File: src/rtl/rgb_frame_loader_if.sv
// Host byte stream and committed PL9823 colour bus for rgb_frame_loader.
// valid/ready: a byte moves on a rising edge where in_valid and in_ready are both 1; in_sof and in_data are only meaningful when in_valid is 1.
interface rgb_frame_loader_if;
    logic [7:0] in_data;
    logic       in_valid;
    logic       in_sof;
    logic       in_ready;
    logic [7:0] D1_ROT;
    logic [7:0] D1_GRUEN;
    logic [7:0] D1_BLAU;
    logic [7:0] D2_ROT;
    logic [7:0] D2_GRUEN;
    logic [7:0] D2_BLAU;
    logic [7:0] D3_ROT;
    logic [7:0] D3_GRUEN;
    logic [7:0] D3_BLAU;
    logic       frame_done;
    logic       frame_err;
    logic [1:0] dbg_state;

    modport slave (
        input  in_data, in_valid, in_sof,
        output in_ready,
        output D1_ROT, D1_GRUEN, D1_BLAU, D2_ROT, D2_GRUEN, D2_BLAU, D3_ROT, D3_GRUEN, D3_BLAU,
        output frame_done, frame_err, dbg_state
    );

    modport master (
        output in_data, in_valid, in_sof,
        input  in_ready,
        input  D1_ROT, D1_GRUEN, D1_BLAU, D2_ROT, D2_GRUEN, D2_BLAU, D3_ROT, D3_GRUEN, D3_BLAU,
        input  frame_done, frame_err, dbg_state
    );
endinterface

File: src/rtl/rgb_frame_loader.sv
// Collects 9-byte RGB frames into shadow registers and commits them atomically to the
// three-LED colour outputs; partial frames are dropped on a new sof or an inter-byte timeout.
module rgb_frame_loader #(
    parameter int TIMEOUT_CYCLES = 50000,
    parameter int CNT_W          = 16
) (
    input  logic                clk,
    input  logic                reset_n,
    rgb_frame_loader_if.slave   bus
);

    typedef enum logic [1:0] {
        ST_IDLE   = 2'd0,
        ST_LOAD   = 2'd1,
        ST_COMMIT = 2'd2
    } state_t;

    // Timeout fires on the idle edge that would bring the count to TIMEOUT_CYCLES.
    localparam logic [CNT_W-1:0] LP_TO_LAST = CNT_W'(TIMEOUT_CYCLES - 1);

    state_t           r_state;
    logic [3:0]       r_idx;
    logic [CNT_W-1:0] r_cnt;
    logic [7:0]       r_shadow [0:8];
    logic [7:0]       r_d      [0:8];
    logic             r_ready;
    logic             r_done;
    logic             r_err;
    logic             w_xfer;

    assign w_xfer = bus.in_valid & r_ready;

    always_ff @(posedge clk or negedge reset_n) begin
        if (!reset_n) begin
            r_state <= ST_IDLE;
            r_idx   <= 4'd0;
            r_cnt   <= '0;
            r_ready <= 1'b0;
            r_done  <= 1'b0;
            r_err   <= 1'b0;
            for (int i = 0; i < 9; i++) begin
                r_shadow[i] <= 8'h00;
                r_d[i]      <= 8'h00;
            end
        end else begin
            r_done  <= 1'b0;
            r_err   <= 1'b0;
            r_ready <= 1'b1;
            case (r_state)
                ST_IDLE: begin
                    r_cnt <= '0;
                    r_idx <= 4'd0;
                    if (w_xfer) begin
                        if (bus.in_sof) begin
                            r_shadow[0] <= bus.in_data;
                            r_idx       <= 4'd1;
                            r_state     <= ST_LOAD;
                        end else begin
                            r_err <= 1'b1;
                        end
                    end
                end
                ST_LOAD: begin
                    if (w_xfer) begin
                        r_cnt <= '0;
                        if (bus.in_sof) begin
                            r_err       <= 1'b1;
                            r_shadow[0] <= bus.in_data;
                            r_idx       <= 4'd1;
                        end else begin
                            r_shadow[r_idx] <= bus.in_data;
                            if (r_idx == 4'd8) begin
                                r_idx   <= 4'd0;
                                r_ready <= 1'b0;
                                r_state <= ST_COMMIT;
                            end else begin
                                r_idx <= r_idx + 4'd1;
                            end
                        end
                    end else if (r_cnt >= LP_TO_LAST) begin
                        r_err   <= 1'b1;
                        r_cnt   <= '0;
                        r_idx   <= 4'd0;
                        r_state <= ST_IDLE;
                    end else if (r_cnt != '1) begin
                        r_cnt <= r_cnt + CNT_W'(1);
                    end
                end
                ST_COMMIT: begin
                    for (int i = 0; i < 9; i++) begin
                        r_d[i] <= r_shadow[i];
                    end
                    r_done  <= 1'b1;
                    r_idx   <= 4'd0;
                    r_cnt   <= '0;
                    r_state <= ST_IDLE;
                end
                default: begin
                    r_idx   <= 4'd0;
                    r_cnt   <= '0;
                    r_state <= ST_IDLE;
                end
            endcase
        end
    end

    assign bus.in_ready   = r_ready;
    assign bus.frame_done = r_done;
    assign bus.frame_err  = r_err;
    assign bus.dbg_state  = r_state;

    assign bus.D1_ROT   = r_d[0];
    assign bus.D1_GRUEN = r_d[1];
    assign bus.D1_BLAU  = r_d[2];
    assign bus.D2_ROT   = r_d[3];
    assign bus.D2_GRUEN = r_d[4];
    assign bus.D2_BLAU  = r_d[5];
    assign bus.D3_ROT   = r_d[6];
    assign bus.D3_GRUEN = r_d[7];
    assign bus.D3_BLAU  = r_d[8];

endmodule

File: src/flat_wrapper.sv
// flat-port wrapper written by rule: the top's interface ports become plain ports
module rgb_frame_loader_flat 
#(
    parameter int TIMEOUT_CYCLES = 50000,
    parameter int CNT_W          = 16
)
  (clk, reset_n, bus_in_data, bus_in_valid, bus_in_sof, bus_in_ready, bus_D1_ROT, bus_D1_GRUEN, bus_D1_BLAU, bus_D2_ROT, bus_D2_GRUEN, bus_D2_BLAU, bus_D3_ROT, bus_D3_GRUEN, bus_D3_BLAU, bus_frame_done, bus_frame_err, bus_dbg_state);
  rgb_frame_loader_if bus_i ();
  input  logic clk;
  input  logic reset_n;
  input wire logic [$bits(bus_i.in_data)-1:0] bus_in_data;
  input wire logic [$bits(bus_i.in_valid)-1:0] bus_in_valid;
  input wire logic [$bits(bus_i.in_sof)-1:0] bus_in_sof;
  output wire logic [$bits(bus_i.in_ready)-1:0] bus_in_ready;
  output wire logic [$bits(bus_i.D1_ROT)-1:0] bus_D1_ROT;
  output wire logic [$bits(bus_i.D1_GRUEN)-1:0] bus_D1_GRUEN;
  output wire logic [$bits(bus_i.D1_BLAU)-1:0] bus_D1_BLAU;
  output wire logic [$bits(bus_i.D2_ROT)-1:0] bus_D2_ROT;
  output wire logic [$bits(bus_i.D2_GRUEN)-1:0] bus_D2_GRUEN;
  output wire logic [$bits(bus_i.D2_BLAU)-1:0] bus_D2_BLAU;
  output wire logic [$bits(bus_i.D3_ROT)-1:0] bus_D3_ROT;
  output wire logic [$bits(bus_i.D3_GRUEN)-1:0] bus_D3_GRUEN;
  output wire logic [$bits(bus_i.D3_BLAU)-1:0] bus_D3_BLAU;
  output wire logic [$bits(bus_i.frame_done)-1:0] bus_frame_done;
  output wire logic [$bits(bus_i.frame_err)-1:0] bus_frame_err;
  output wire logic [$bits(bus_i.dbg_state)-1:0] bus_dbg_state;
  assign bus_i.in_data = bus_in_data;
  assign bus_i.in_valid = bus_in_valid;
  assign bus_i.in_sof = bus_in_sof;
  assign bus_in_ready = bus_i.in_ready;
  assign bus_D1_ROT = bus_i.D1_ROT;
  assign bus_D1_GRUEN = bus_i.D1_GRUEN;
  assign bus_D1_BLAU = bus_i.D1_BLAU;
  assign bus_D2_ROT = bus_i.D2_ROT;
  assign bus_D2_GRUEN = bus_i.D2_GRUEN;
  assign bus_D2_BLAU = bus_i.D2_BLAU;
  assign bus_D3_ROT = bus_i.D3_ROT;
  assign bus_D3_GRUEN = bus_i.D3_GRUEN;
  assign bus_D3_BLAU = bus_i.D3_BLAU;
  assign bus_frame_done = bus_i.frame_done;
  assign bus_frame_err = bus_i.frame_err;
  assign bus_dbg_state = bus_i.dbg_state;
  rgb_frame_loader #(.TIMEOUT_CYCLES(TIMEOUT_CYCLES), .CNT_W(CNT_W)) u_core (.clk(clk), .reset_n(reset_n), .bus(bus_i));
endmodule
File: config.mk
export PLATFORM = ihp-sg13g2
export DESIGN_NAME = rgb_frame_loader_flat
export DESIGN_NICKNAME = d
export VERILOG_FILES = /design/src/rtl/rgb_frame_loader_if.sv /design/src/rtl/rgb_frame_loader.sv /design/src/flat_wrapper.sv
export SDC_FILE = /design/constraint.sdc
export NUM_CORES = 1
export LEC_CHECK = 0
export BUFFER_PORTS_ARGS = -buffer_cell sg13g2_buf_2
export CORE_ASPECT_RATIO = 1.5
export CORE_MARGIN = 20
export CORE_UTILIZATION = 40
export DETAILED_ROUTE_END_ITERATION = 7
export PLACE_DENSITY = 0.7
export SETUP_SLACK_MARGIN = 0.02
export SLEW_MARGIN = 15
export SYNTH_ARGS = -nofsm -noshare
export SYNTH_HDL_FRONTEND = slang
export SYNTH_SLANG_ARGS = --single-unit
File: constraint.sdc
create_clock -name clk -period 2.5 [get_ports clk]
set_input_delay 0 -clock clk [delete_from_list [all_inputs] [get_ports clk]]
set_output_delay 0 -clock clk [all_outputs]
set_load 0.01 [all_outputs]
; After elaboration in Yosys (flattened, before gate mapping)
; Index checks and enable logic that the tools add are counted.
[op_classes]
addsub = 2
n_lt_le_gt_ge = 3
eq_ne = 11
muxes = 38
n_bitwise = 3
reduce_logical = 6
[op_table]
columns = cell, n
row1 = $bwmux W72, 1
row2 = $mux W72, 1
row3 = $mux W16, 4
row4 = $mux W64, 1
row5 = $demux W8 S4, 1
row6 = $mux W8, 4
row7 = $mux W4, 5
row8 = $add A16 B1 Y16 const B, 1
row9 = $ge A16 B16 Y1 const B, 1
row10 = $ne A16 B16 Y1 const B, 1
row11 = $pmux W8 S2, 1
row12 = $mux W2, 6
row13 = $mux W1, 11
row14 = $pmux W4 S2, 1
row15 = $ne A3 B3 Y1 const B, 2
row16 = $ge A5 B5 Y1 const B, 1
row17 = $lt A5 B1 Y1 const B, 1
row18 = $not A4 Y5, 1
row19 = $reduce_and A5 Y1, 1
row20 = $add A4 B1 Y4 const B, 1
row21 = $eq A4 B4 Y1 const B, 1
row22 = $ne A2 B1 Y1 const B, 2
row23 = $ne A4 B1 Y1 const B, 1
row24 = $pmux W2 S2, 1
row25 = 12 further kinds, 12
[word_totals]
ff_bits = 169
input_bits = 12
wordCells = 87

; Depth between registers and ports, before layout
; Gate-level depths: netlist (run 1).
[logic_depth]
word_depth = 9
ltp_mapped = 6
ltp_nobuf = 4

; Worst setup path after synthesis (run 1)
; Ideal clock, no wire load.
[synth_timing]
path_type = register -> register
start = reg u_core.r_ready, in the netlist u_core.bus.in_ready
end = reg u_core.r_shadow[56] in the netlist's numbering
setup_ps = 122
t_arrival_ps = 964
slack_ps = 1413
stages_incl_launch_ff = 7
n_path_buf = 2
period_less_slack_ps = 1087
cell_sequence = dfrbpq_1 nand3b_1 buf_4 or2_2 nor4_2 buf_4 mux2_1
[synth_via]
elab_chain_len = 2
[synth_lines]
columns = element, line_no
row1 = from (decl), rgb_frame_loader.sv:26  ; logic r_ready;
row2 = from (signal assigned), rgb_frame_loader.sv:38  ; r_ready <= 1'b0;
row3 = from (signal assigned), rgb_frame_loader.sv:48  ; r_ready <= 1'b1;
row4 = from (signal assigned), rgb_frame_loader.sv:74  ; r_ready <= 1'b0;
row5 = $and A1 B1 Y1, rgb_frame_loader.sv:31  ; assign w_xfer = bus.in_valid & r_ready;
row6 = $reduce_and A3 Y1 (no line), -
row7 = "to (signal, indexed assignment)", rgb_frame_loader.sv:71  ; r_shadow[r_idx] <= bus.in_data;
row8 = to (decl), rgb_frame_loader.sv:24  ; logic [7:0] r_shadow [0:8];
; No other way between the ends.
; A chain may end at the register's enable or synchronous reset.

; Worst setup path after layout (run 1)
[layout_timing]
start = reg u_core.r_ready, in the netlist u_core.bus.in_ready
end = reg u_core.r_shadow[6] in the netlist's numbering
; Same word-level chain as after synthesis.

==> results of run 1 <==
routing by layer:
metal	vias to the layer above	part of all wire, %
Metal1	2106	-
Metal2	1928	58
Metal5	-	0
Metal4	0	0.85
Metal3	39	41
worst max-delay path, stage by stage (launching register included):
cell      delay, ns
dfrbpq_1       0.22
nand3b_1       0.27
nor3_2         0.21
nor2b_1        0.47
mux2_1         0.25
kinds of logic after synthesis:
logic type | Yosys count | share of synthesized area, %
flops | 169 | 66.4
xor+xnor | 16 | 1.86
simple gates | 75 | 5.65
buf+inv | 46 | 3.90
mux | 144 | 21.0
compound gates | 15 | 1.25
area by class of cell:
class / count / area [µm²] / share of cell area [%]
clock buffer: 49 / 1500 / 10.0
timing repair buffer: 154 / 1390 / 9.29
inverter: 9 / 49.0 / 0.327
clock inverter: 9 / 49.0 / 0.327
sequential: 169 / 8280 / 55.3
multi-input combinational: 250 / 3710 / 24.7
power by group through the flow:
stage	clock network (W)	logic, W	registers, W
global route	0.00291	0.000337	0.00417
CTS	0.00280	0.000308	0.00415
global placement	0	0.000284	0.00417
floorplan	0	0.000224	0.00413
finish	0.00277	0.000306	0.00415
detailed placement	0	0.000295	0.00418
Yosys cell counts (all sizes together):
master | instances | share of area, %
nor2 | 22 | 1.3
nor3 | 7 | 0.57
nand2 | 10 | 0.58
buf | 37 | 3.5
xor2 | 3 | 0.35
xnor2 | 13 | 1.5
mux2 | 144 | 21
nand2b | 3 | 0.26
nor2b | 6 | 0.44
or4 | 1 | 0.12
o21ai | 3 | 0.22
and2 | 2 | 0.15
and4 | 3 | 0.35
nand3b | 2 | 0.20
nand4 | 5 | 0.44
nor4 | 8 | 0.79
inv | 9 | 0.39
a22oi | 2 | 0.17
a21oi | 7 | 0.51
dfrbpq | 169 | 66
a221oi | 3 | 0.35
or2 | 1 | 0.087
nand3 | 5 | 0.36
per-stage QoR:
stage / hold WS, ns / worst slack (ns) / util [%] / instances / instance area (µm²)
6_report: 0.202 / 0.960 / 49.1 / 640 / 15000
5_1_grt: 0.180 / 0.824 / 49.1 / 640 / 15000
3_3_place_gp: 0.199 / 1.05 / 43.4 / 570 / 13200
4_1_cts: 0.190 / 0.947 / 49.1 / 640 / 15000
2_1_floorplan: 0.0970 / 1.41 / - / 465 / 12500
3_5_place_dp: 0.202 / 0.972 / 43.4 / 570 / 13200
sequential cells by signal, summed over array words and instances, names as in the netlist:
signal / count
u_core.bus.D3_BLAU: 8
u_core.bus.frame_done: 1
u_core.bus.in_ready: 1
u_core.bus.dbg_state: 2
u_core.bus.D3_ROT: 8
u_core.bus.D1_BLAU: 8
u_core.bus.D1_ROT: 8
u_core.bus.D1_GRUEN: 8
u_core.bus.D3_GRUEN: 8
u_core.r_shadow: 72
u_core.bus.D2_ROT: 8
u_core.bus.D2_GRUEN: 8
u_core.r_idx: 4
u_core.r_cnt: 16
u_core.bus.frame_err: 1
u_core.bus.D2_BLAU: 8
worst paths after layout:
kind                                     endpoint           startpoint  slack (ns)  cells after the start
max in group asynchronous   u_core.bus.D3_BLAU[4]              reset_n        1.40                      6
hold / removal                u_core.r_shadow[16]       bus_in_data[0]        0.20                      3
setup / recovery               u_core.r_shadow[6]  u_core.bus.in_ready        0.96                      4
min in group asynchronous         u_core.r_cnt[8]              reset_n        0.28                      2
hold reg to reg            u_core.bus.D3_GRUEN[7]  u_core.r_shadow[15]        0.30                      1
setup reg to reg               u_core.r_shadow[6]  u_core.bus.in_ready        0.96                      4
layout by cell type (no fill, tap or decap), drive strengths merged:
cell,instances
nand2,10
nand4,5
a22oi,2
nor2,22
a221oi,3
and4,3
xnor2,13
xor2,3
nor2b,6
nor3,7
mux2,144
dfrbpq,169
nand3,5
or2,1
dlygate4sd3,12
nor4,8
nand3b,2
o21ai,3
nand2b,3
inv,18
buf,191
and2,2
a21oi,7
or4,1
repair_timing:
| action | 4_1_cts | 5_1_grt |
|---|---|---|
| endpoints found under the setup margin | 0 | 0 |
| hold endpoints to repair | 17 | 0 |
| hold buffers | 12 | 0 |
==> qor.csv, run 1 <==
stage,metric,value,unit
outcome,status,finished with violations,
outcome,violations,max-fanout violations,
global_route,top_usage_layer,Metal2,
synthesis,synth_seq_cells,169,
drt,ant_nets,0,
critical_path,worst_ep_arrival_time,1.78,ns
die,nWellTaps,0,
clock_tree,post-cts-setup-buffer-count,0,
pwr,peakVddDrop,7.72,mV
clock_tree,htree_levels,5,
place,place_congestion,0.484,
global_route,grt_pass1_wl,32500,µm
place,dp_hpwl,15800,µm
clock_tree,cts-root-buf,buf_8,
pwr,p_leak,1090,nW
global_route,gr-total-overflow,0,
sta,finalSetupTns,0,ns
die,initial_core_util,40.9,%
clock_tree,cts.sinks,169,
drt,routed_wirelength,21500,µm
sta,tightest_slew,0.524,ns
drt,first_iter_violations,206,
pwr,combPwrFrac,4.2,%
flow_run,drv_cap,0,
drt,drc,0,
pwr,internal-power,0.00612,W
place,io_buffers,88,
synthesis,synth.cell_area,12500,µm²
sta,setup_violations,0,
synthesis,syn_nets,477,
sta,finalCritPeriodShare,61.6,%
drt,wl_metal3,8870,µm
sta,maxClockFrequency,649,MHz
drt,wl_per_cell,33.6,µm
clock_tree,cts_tree,built,
synthesis,ys.warnings.count,1,
sta,finalClockSkew,0.0137,ns
drt,firstDrtPassIters,4,
pwr,switching_share,15.2,%
global_route,grt_util_metal2,16.7,%
min_path,min_path_type,in2reg,
pwr,finalPower,0.00722,W
layout,syn_to_final_growth,20.1,%
global_route,grt_max_degree,17,
synthesis,syn-mean-instance-area,26.8,µm²
synthesis,syn_inst,465,
clock_tree,cts.repair.resized,0,
die,die_area,47200,µm²
critical_path,cp-end-kind,flip-flop,
die,die-width,184,µm
pwr,p_switching,0.00110,W
global_route,track_usage,6.23,%
critical_path,start_kind,flip-flop,
drt,wl_metal4,182,µm
die,die_y,256,µm
sta,relSlewSlack,79.1,%
drt,via_per_inst,6.36,
layout,drive_above_1_share,22.7,%
sta,rsz0062_at_grt,no,
sta,hold_violations,0,
layout,insertedDiodeCount,0,
critical_path,path_max_fanout,8,
pwr,pwr-share-seq,57.4,%
synthesis,ys_seq_area_share,66.4,%
pwr,clkPwrFrac,38.4,%
sta,layout_min_cycle_time,1.54,ns
drt,vias,4073,
global_route,first_global_vias,4335,
sta,slew_viol_final,0,
clock_tree,clockBufferDepth,3,
sta,drv_fanout,1,
layout,nFillCells,1614,
die,core_area,30500,µm²
global_route,antenna_found_initial,0,
critical_path,crit_required,2.75,ns
die,fp-row-count,56,
drt,wl_metal2,12400,µm
clock_tree,cts_buffers,49,
synthesis,ys_types,30,
critical_path,path_class,reg2reg,
global_route,use_metal3,9.07,%
pwr,cellPowerDensity,482,nW/µm²
layout,nets,645,
die,ioPinCount,89,
clock_tree,insertion_delay,0.37,ns
global_route,metal4_usage,0,%
clock_tree,clk_pin_slew_worst_paths,0.03,ns
Power figures use the tool's default switching activity.
==> inputs of run 2 (changes only) <==
--- a/config.mk
+++ b/config.mk
@@ -10,7 +10,7 @@
 export CORE_MARGIN = 20
 export CORE_UTILIZATION = 40
 export DETAILED_ROUTE_END_ITERATION = 7
-export PLACE_DENSITY = 0.7
+export PLACE_DENSITY = 0.73
 export SETUP_SLACK_MARGIN = 0.02
 export SLEW_MARGIN = 15
 export SYNTH_ARGS = -nofsm -noshare
==> constraint.sdc (replaced) <==
create_clock -name clk -period 1.35 [get_ports clk]
set_input_delay 0 -clock clk [delete_from_list [all_inputs] [get_ports clk]]
set_output_delay 0 -clock clk [all_outputs]
set_load 0.01 [all_outputs]
==> qor.csv, run 2 (synthesized netlist as in run 1, its figures left out) <==
stage,metric,value,unit,change
outcome,status,finished with violations,,
outcome,violations,max-fanout violations,,
sta,finalWorstSetupSlack,0.0682,ns,-0.892 ns
die,initial_core_util,40.9,%,unchanged
pwr,internal-power,0.0114,W,+85%
layout,layout_commonest_cell,dfrbpq_1,,
die,nWellTaps,0,,unchanged
critical_path,path_class,reg2reg,,
critical_path,worst_ep_arrival_time,1.53,ns,-0.25 ns
drt,via_per_inst,6.26,,-1.6%
die,fp-row-count,56,,unchanged
layout,final_cell_area,15200,µm²,+1.5%
layout,insertedDiodeCount,0,,unchanged
critical_path,crit_path_cell_trace,"nand3b_1, nor3_2, and4_1, buf_2, mux2_1",,
sta,layout_min_cycle_time,1.28,ns,-0.258 ns
critical_path,start_kind,flip-flop,,
global_route,antenna_found_initial,0,,unchanged
die,die_y,256,µm,unchanged
global_route,grt_max_degree,17,,unchanged
layout,largest_reg_flops,72,,unchanged
critical_path,crit_required,1.60,ns,-1.15 ns
place,place_ws,0.0570,ns,-0.915 ns
sta,finalClockSkew,0.0133,ns,-0.000432 ns
layout,nets,666,,+3.3%
clock_tree,insertion_delay,0.37,ns,about the same
pwr,clkPwrFrac,38.2,%,-0.2 points
pwr,peakVddDrop,8.03,mV,+4.0%
sta,rsz0062_at_grt,no,,
die,die-width,184,µm,unchanged
place,dp_hpwl,16400,µm,+3.6%
clock_tree,cts.sinks,169,,unchanged
drt,drc,0,,unchanged
layout,largest_register,u_core.r_shadow,,
global_route,track_usage,6.33,%,+0.10 points
sta,tightest_slew,0.362,ns,-0.162 ns
sta,setup_violations,0,,unchanged
clock_tree,cts-root-buf,buf_8,,
global_route,grt_util_metal2,17.3,%,+0.57 points
drt,firstDrtPassIters,4,,unchanged
layout,syn_to_final_growth,21.9,%,
place,io_buffers,88,,unchanged
sta,finalCritPeriodShare,95.0,%,+33 points
sta,whs,0.205,ns,+0.00304 ns
critical_path,cp_num_buf_inv,1,,+1
sta,relSlewSlack,85.6,%,+6.4 points
pwr,finalPower,0.0134,W,+85%
sta,slew_viol_final,0,,unchanged
clock_tree,cts_buffers,49,,unchanged
pwr,p_switching,0.00203,W,+85%
critical_path,cp_slowest_cell,and4_1,,
layout,drive_above_1_share,25.4,%,+2.8 points
global_route,metal4_usage,0,%,unchanged
global_route,gr-total-overflow,0,,unchanged
layout,mostFrequentLayoutCells,"dfrbpq_1, mux2_1, buf_2",,
pwr,combPwrFrac,4.4,%,+0.2 points
min_path,min_path_type,in2reg,,
critical_path,cpLargestDelayFamily,simple AND/OR/NAND/NOR gates,,
critical_path,path_max_fanout,8,,unchanged
clock_tree,htree_levels,5,,unchanged
critical_path,cp-end-kind,flip-flop,,
global_route,top_usage_layer,Metal2,,
die,die_area,47200,µm²,unchanged
sta,finalSetupTns,0,ns,unchanged
global_route,grt_pass1_wl,33100,µm,+1.8%
layout,reg.largest.list,"u_core.r_shadow: 72 flops, u_core.r_cnt: 16 flops",,
flow_run,drv_cap,0,,unchanged
global_route,use_metal3,8.99,%,-0.081 points
sta,hold_violations,0,,unchanged
sta,drv_fanout,1,,unchanged
global_route,first_global_vias,4390,,+1.3%
clock_tree,clk_pin_slew_worst_paths,0.03,ns,about the same
drt,ant_nets,0,,unchanged
pwr,p_leak,1070,nW,-1.2%
pwr,pwr-share-seq,57.4,%,about the same
drt,routed_wirelength,22100,µm,+2.7%
die,core_area,30500,µm²,unchanged
critical_path,slowest_delay,0.23,ns,-0.24 ns
drt,wl_per_cell,33.4,µm,-0.54%
die,ioPinCount,89,,unchanged
drt,vias,4140,,+1.6%
drt,first_iter_violations,125,,-39%
sta,maxClockFrequency,780,MHz,+20%
layout,nFillCells,1613,,-0.062%
pwr,switching_share,15.2,%,-0.048 points
place,place_area,13400,µm²,+1.2%
place,place_congestion,0.489,,+0.89%
pwr,cellPowerDensity,881,nW/µm²,+83%
clock_tree,clockBufferDepth,3,,unchanged
clock_tree,cts_tree,built,,
-- run 2: changes by cell type in the layout (fill, tap and decap cells not counted) --
cell      before  now
buf_4          0    1
nand2b_1       2    1
and4_2         0    1
nand2b_2       1    2
buf_8         33   34
buf_2         91  110
and4_1         3    2
-- run 2: per-stage QoR --
| stage | cells | utilization [%] |
|---|---|---|
| after floorplan | 465 | - |
| after global placement | 585 | 43.9 |
| after detailed placement | 585 | 43.9 |
| after CTS | 655 | 49.6 |
| after global routing | 661 | 49.9 |
| final | 661 | 49.9 |
-- run 2: worst paths after layout --
path	from	cells after the start	slack, ns	endpoint
max in group asynchronous	reset_n	5	0.50	u_core.r_shadow[9]
setup reg to reg	u_core.bus.in_ready	5	0.07	u_core.r_shadow[16]
min in group asynchronous	reset_n	2	0.28	u_core.bus.D3_ROT[6]
hold / removal	bus_in_data[7]	3	0.20	u_core.r_shadow[23]
hold reg to reg	u_core.r_cnt[15]	2	0.31	u_core.r_cnt[15]
setup / recovery	u_core.bus.in_ready	5	0.07	u_core.r_shadow[16]
-- run 2: final cells by class --
type                    instances  area, µm²  area share [%]
flip-flops and latches        169       8280            54.5
clock inverters                 9       49.0           0.322
inverters                       9       49.0           0.322
multi-input cells             250       3710            24.4
repair buffers                175       1600            10.5
clock buffers                  49       1500            9.90
-- run 2: layer usage --
metal   wire length (µm)  share of wire (%)
Metal5                 0                  0
Metal4               323                1.5
Metal3              8880                 40
Metal2             12900                 58
-- run 2: repair_timing --
action,CTS,global route
endpoints found under the hold margin,15,0
setup buffers,0,6
setup endpoints to repair,0,41
hold buffers,12,0
resized for setup,0,4
-- run 2: tightest hold or removal path: cells and delay by family --
kind | cells | cell delay [ns]
buf+inv | 2 | 0.42
mux | 1 | 0.09
-- run 2: power by group through the flow --
stage	Clock [W]	Sequential (W)	Combinational, W
detailed placement	0	0.00775	0.000559
finish	0.00511	0.00769	0.000587
floorplan	0	0.00765	0.000414
global placement	0	0.00774	0.000535
CTS	0.00517	0.00769	0.000587
global route	0.00537	0.00773	0.000641
==> inputs of run 3 (changes only) <==
--- a/config.mk
+++ b/config.mk
@@ -8,9 +8,9 @@
 export BUFFER_PORTS_ARGS = -buffer_cell sg13g2_buf_2
 export CORE_ASPECT_RATIO = 1.5
 export CORE_MARGIN = 20
-export CORE_UTILIZATION = 40
+export CORE_UTILIZATION = 51
 export DETAILED_ROUTE_END_ITERATION = 7
-export PLACE_DENSITY = 0.73
+export PLACE_DENSITY = 0.87
 export SETUP_SLACK_MARGIN = 0.02
 export SLEW_MARGIN = 15
 export SYNTH_ARGS = -nofsm -noshare
==> qor.csv, run 3 (synthesized netlist as in run 1, its figures left out) <==
stage,metric,value,unit,change
outcome,status,finished with violations,,
outcome,violations,max-fanout violations,,
sta,tightest_slew,0.316,ns,-0.0463 ns
pwr,p_leak,662,nW,-38%
clock_tree,htree_levels,5,,unchanged
place,place_area,13400,µm²,-0.15%
drt,via_per_inst,6.46,,+3.1%
drt,wl_metal2,12700,µm,-1.3%
drt,routed_wirelength,21700,µm,-1.4%
sta,relSlewSlack,87.4,%,+1.8 points
critical_path,cp-end-kind,flip-flop,,
layout,largest_reg_flops,72,,unchanged
die,ioPinCount,89,,unchanged
critical_path,cp_slowest_cell,buf_1,,
clock_tree,insertion_delay,0.36,ns,about the same
die,die_y,232,µm,-9.7%
layout,layout_commonest_cell,dfrbpq_1,,
sta,setup_violations,0,,unchanged
sta,rsz0062_at_grt,no,,
place,dp_hpwl,15700,µm,-4.6%
global_route,antenna_found_initial,0,,unchanged
critical_path,slowest_delay,0.26,ns,+0.03 ns
sta,drv_fanout,1,,unchanged
clock_tree,cts.sinks,169,,unchanged
critical_path,cpLargestDelayFamily,buffers and inverters,,
die,core_area,23600,µm²,-23%
layout,drive_above_1_share,24.1,%,-1.3 points
pwr,peakVddDrop,6.55,mV,-18%
sta,finalWorstSetupSlack,0.101,ns,+0.0332 ns
sta,finalSetupTns,0,ns,unchanged
sta,slew_viol_final,0,,unchanged
die,fp-row-count,49,,-13%
clock_tree,clk_pin_slew_worst_paths,0.03,ns,about the same
critical_path,start_kind,flip-flop,,
clock_tree,cts_buffers,49,,unchanged
layout,syn_to_final_growth,21.2,%,
clock_tree,cts-root-buf,buf_8,,
layout,nets,657,,-1.4%
die,initial_core_util,52.9,%,+12 points
drt,firstDrtPassIters,4,,unchanged
drt,vias,4210,,+1.7%
sta,layout_min_cycle_time,1.25,ns,-0.0332 ns
layout,final_cell_area,15100,µm²,-0.51%
critical_path,path_class,reg2reg,,
critical_path,path_max_fanout,8,,unchanged
critical_path,rr_startpoint,u_core.bus.in_ready,,
sta,maxClockFrequency,801,MHz,+2.7%
global_route,grt_max_degree,17,,unchanged
min_path,hp-start,bus_in_data[1],,
layout,mostFrequentLayoutCells,"dfrbpq_1, mux2_1, buf_2",,
min_path,min_path_type,in2reg,,
place,place_congestion,0.518,,+5.9%
global_route,first_global_vias,4401,,+0.25%
drt,drc,0,,unchanged
sta,whs,0.204,ns,-0.00114 ns
global_route,gr-total-overflow,0,,unchanged
layout,largest_register,u_core.r_shadow,,
layout,reg.largest.list,"u_core.r_shadow: 72 flops, u_core.r_cnt: 16 flops",,
drt,ant_nets,0,,unchanged
critical_path,crit_required,1.59,ns,about the same
flow_run,drv_cap,0,,unchanged
place,place_ws,-0.0201,ns,-0.0771 ns
clock_tree,clockBufferDepth,3,,unchanged
layout,insertedDiodeCount,0,,unchanged
drt,first_iter_violations,213,,+70%
critical_path,cp_num_buf_inv,2,,+1
sta,finalCritPeriodShare,92.5,%,-2.5 points
layout,utilization,64.2,%,+14 points
sta,finalClockSkew,0.00766,ns,-0.00560 ns
critical_path,startpoint,u_core.bus.in_ready,,
die,die_area,38800,µm²,-18%
global_route,track_usage,7.61,%,+1.3 points
drt,wl_metal3,8500,µm,-4.3%
clock_tree,cts_tree,built,,
place,io_buffers,88,,unchanged
die,die-width,168,µm,-9.0%
critical_path,crit_path_cell_trace,"nand3b_1, buf_4, nor4_1, buf_1, mux2_1",,
drt,wl_per_cell,33.4,µm,about the same
pwr,cellPowerDensity,886,nW/µm²,+0.61%
sta,hold_violations,0,,unchanged
drt,wl_metal4,554,µm,+72%
critical_path,worst_ep_arrival_time,1.49,ns,-0.04 ns
die,nWellTaps,0,,unchanged
global_route,grt_pass1_wl,33200,µm,+0.48%
[run 3: worst min-delay path, delay by kind of cell]
family / cells / cell delay, ns
buffers and inverters: 2 / 0.43
muxes: 1 / 0.08
[run 3: area by class of cell]
cell class | count | area, µm²
Fill cell | 1005 | 8440
Sequential cell | 169 | 8280
Multi-Input combinational cell | 250 | 3710
Timing Repair Buffer | 166 | 1530
Clock buffer | 49 | 1500
Clock inverter | 9 | 49.0
Inverter | 9 | 49.0
[run 3: metal layers]
metal	track usage (%)	part of all wire, %	vias up
Metal1	-	-	2130
Metal5	0	0.064	-
Metal2	21.3	58	1997
Metal4	0.185	2.5	2
Metal3	10.3	39	81
[run 3: power by group]
| part | total [W] | switching [W] | internal, W |
|---|---|---|---|
| registers | 0.00770 | 0.000220 | 0.00748 |
| clock network | 0.00511 | 0.00158 | 0.00353 |
| logic | 0.000587 | 0.000253 | 0.000333 |
[run 3: final timing paths]
check / end / slack [ns] / depth (start not counted)
max in group asynchronous: u_core.bus.D2_ROT[3] / 0.50 / 5
max: u_core.r_shadow[40] / 0.10 / 5
min: u_core.r_shadow[57] / 0.20 / 3
max reg2reg: u_core.r_shadow[40] / 0.10 / 5
min reg2reg: u_core.r_cnt[15] / 0.30 / 2
min in group asynchronous: u_core.r_shadow[30] / 0.39 / 3
[run 3: stage by stage]
step,instances,power (W)
6_report,652,0.0134
5_1_grt,652,0.0137
4_1_cts,652,0.0134
3_5_place_dp,582,0.00830
3_3_place_gp,582,0.00826
2_1_floorplan,465,0.00807
[run 3: what timing repair did]
action / in CTS / in global routing
setup endpoints to repair: 20 / 8
setup buffers: 1 / 0
resized for setup: 2 / 1
endpoints found under the hold margin: 20 / 0
pin swaps: 1 / 0
hold buffers: 11 / 0
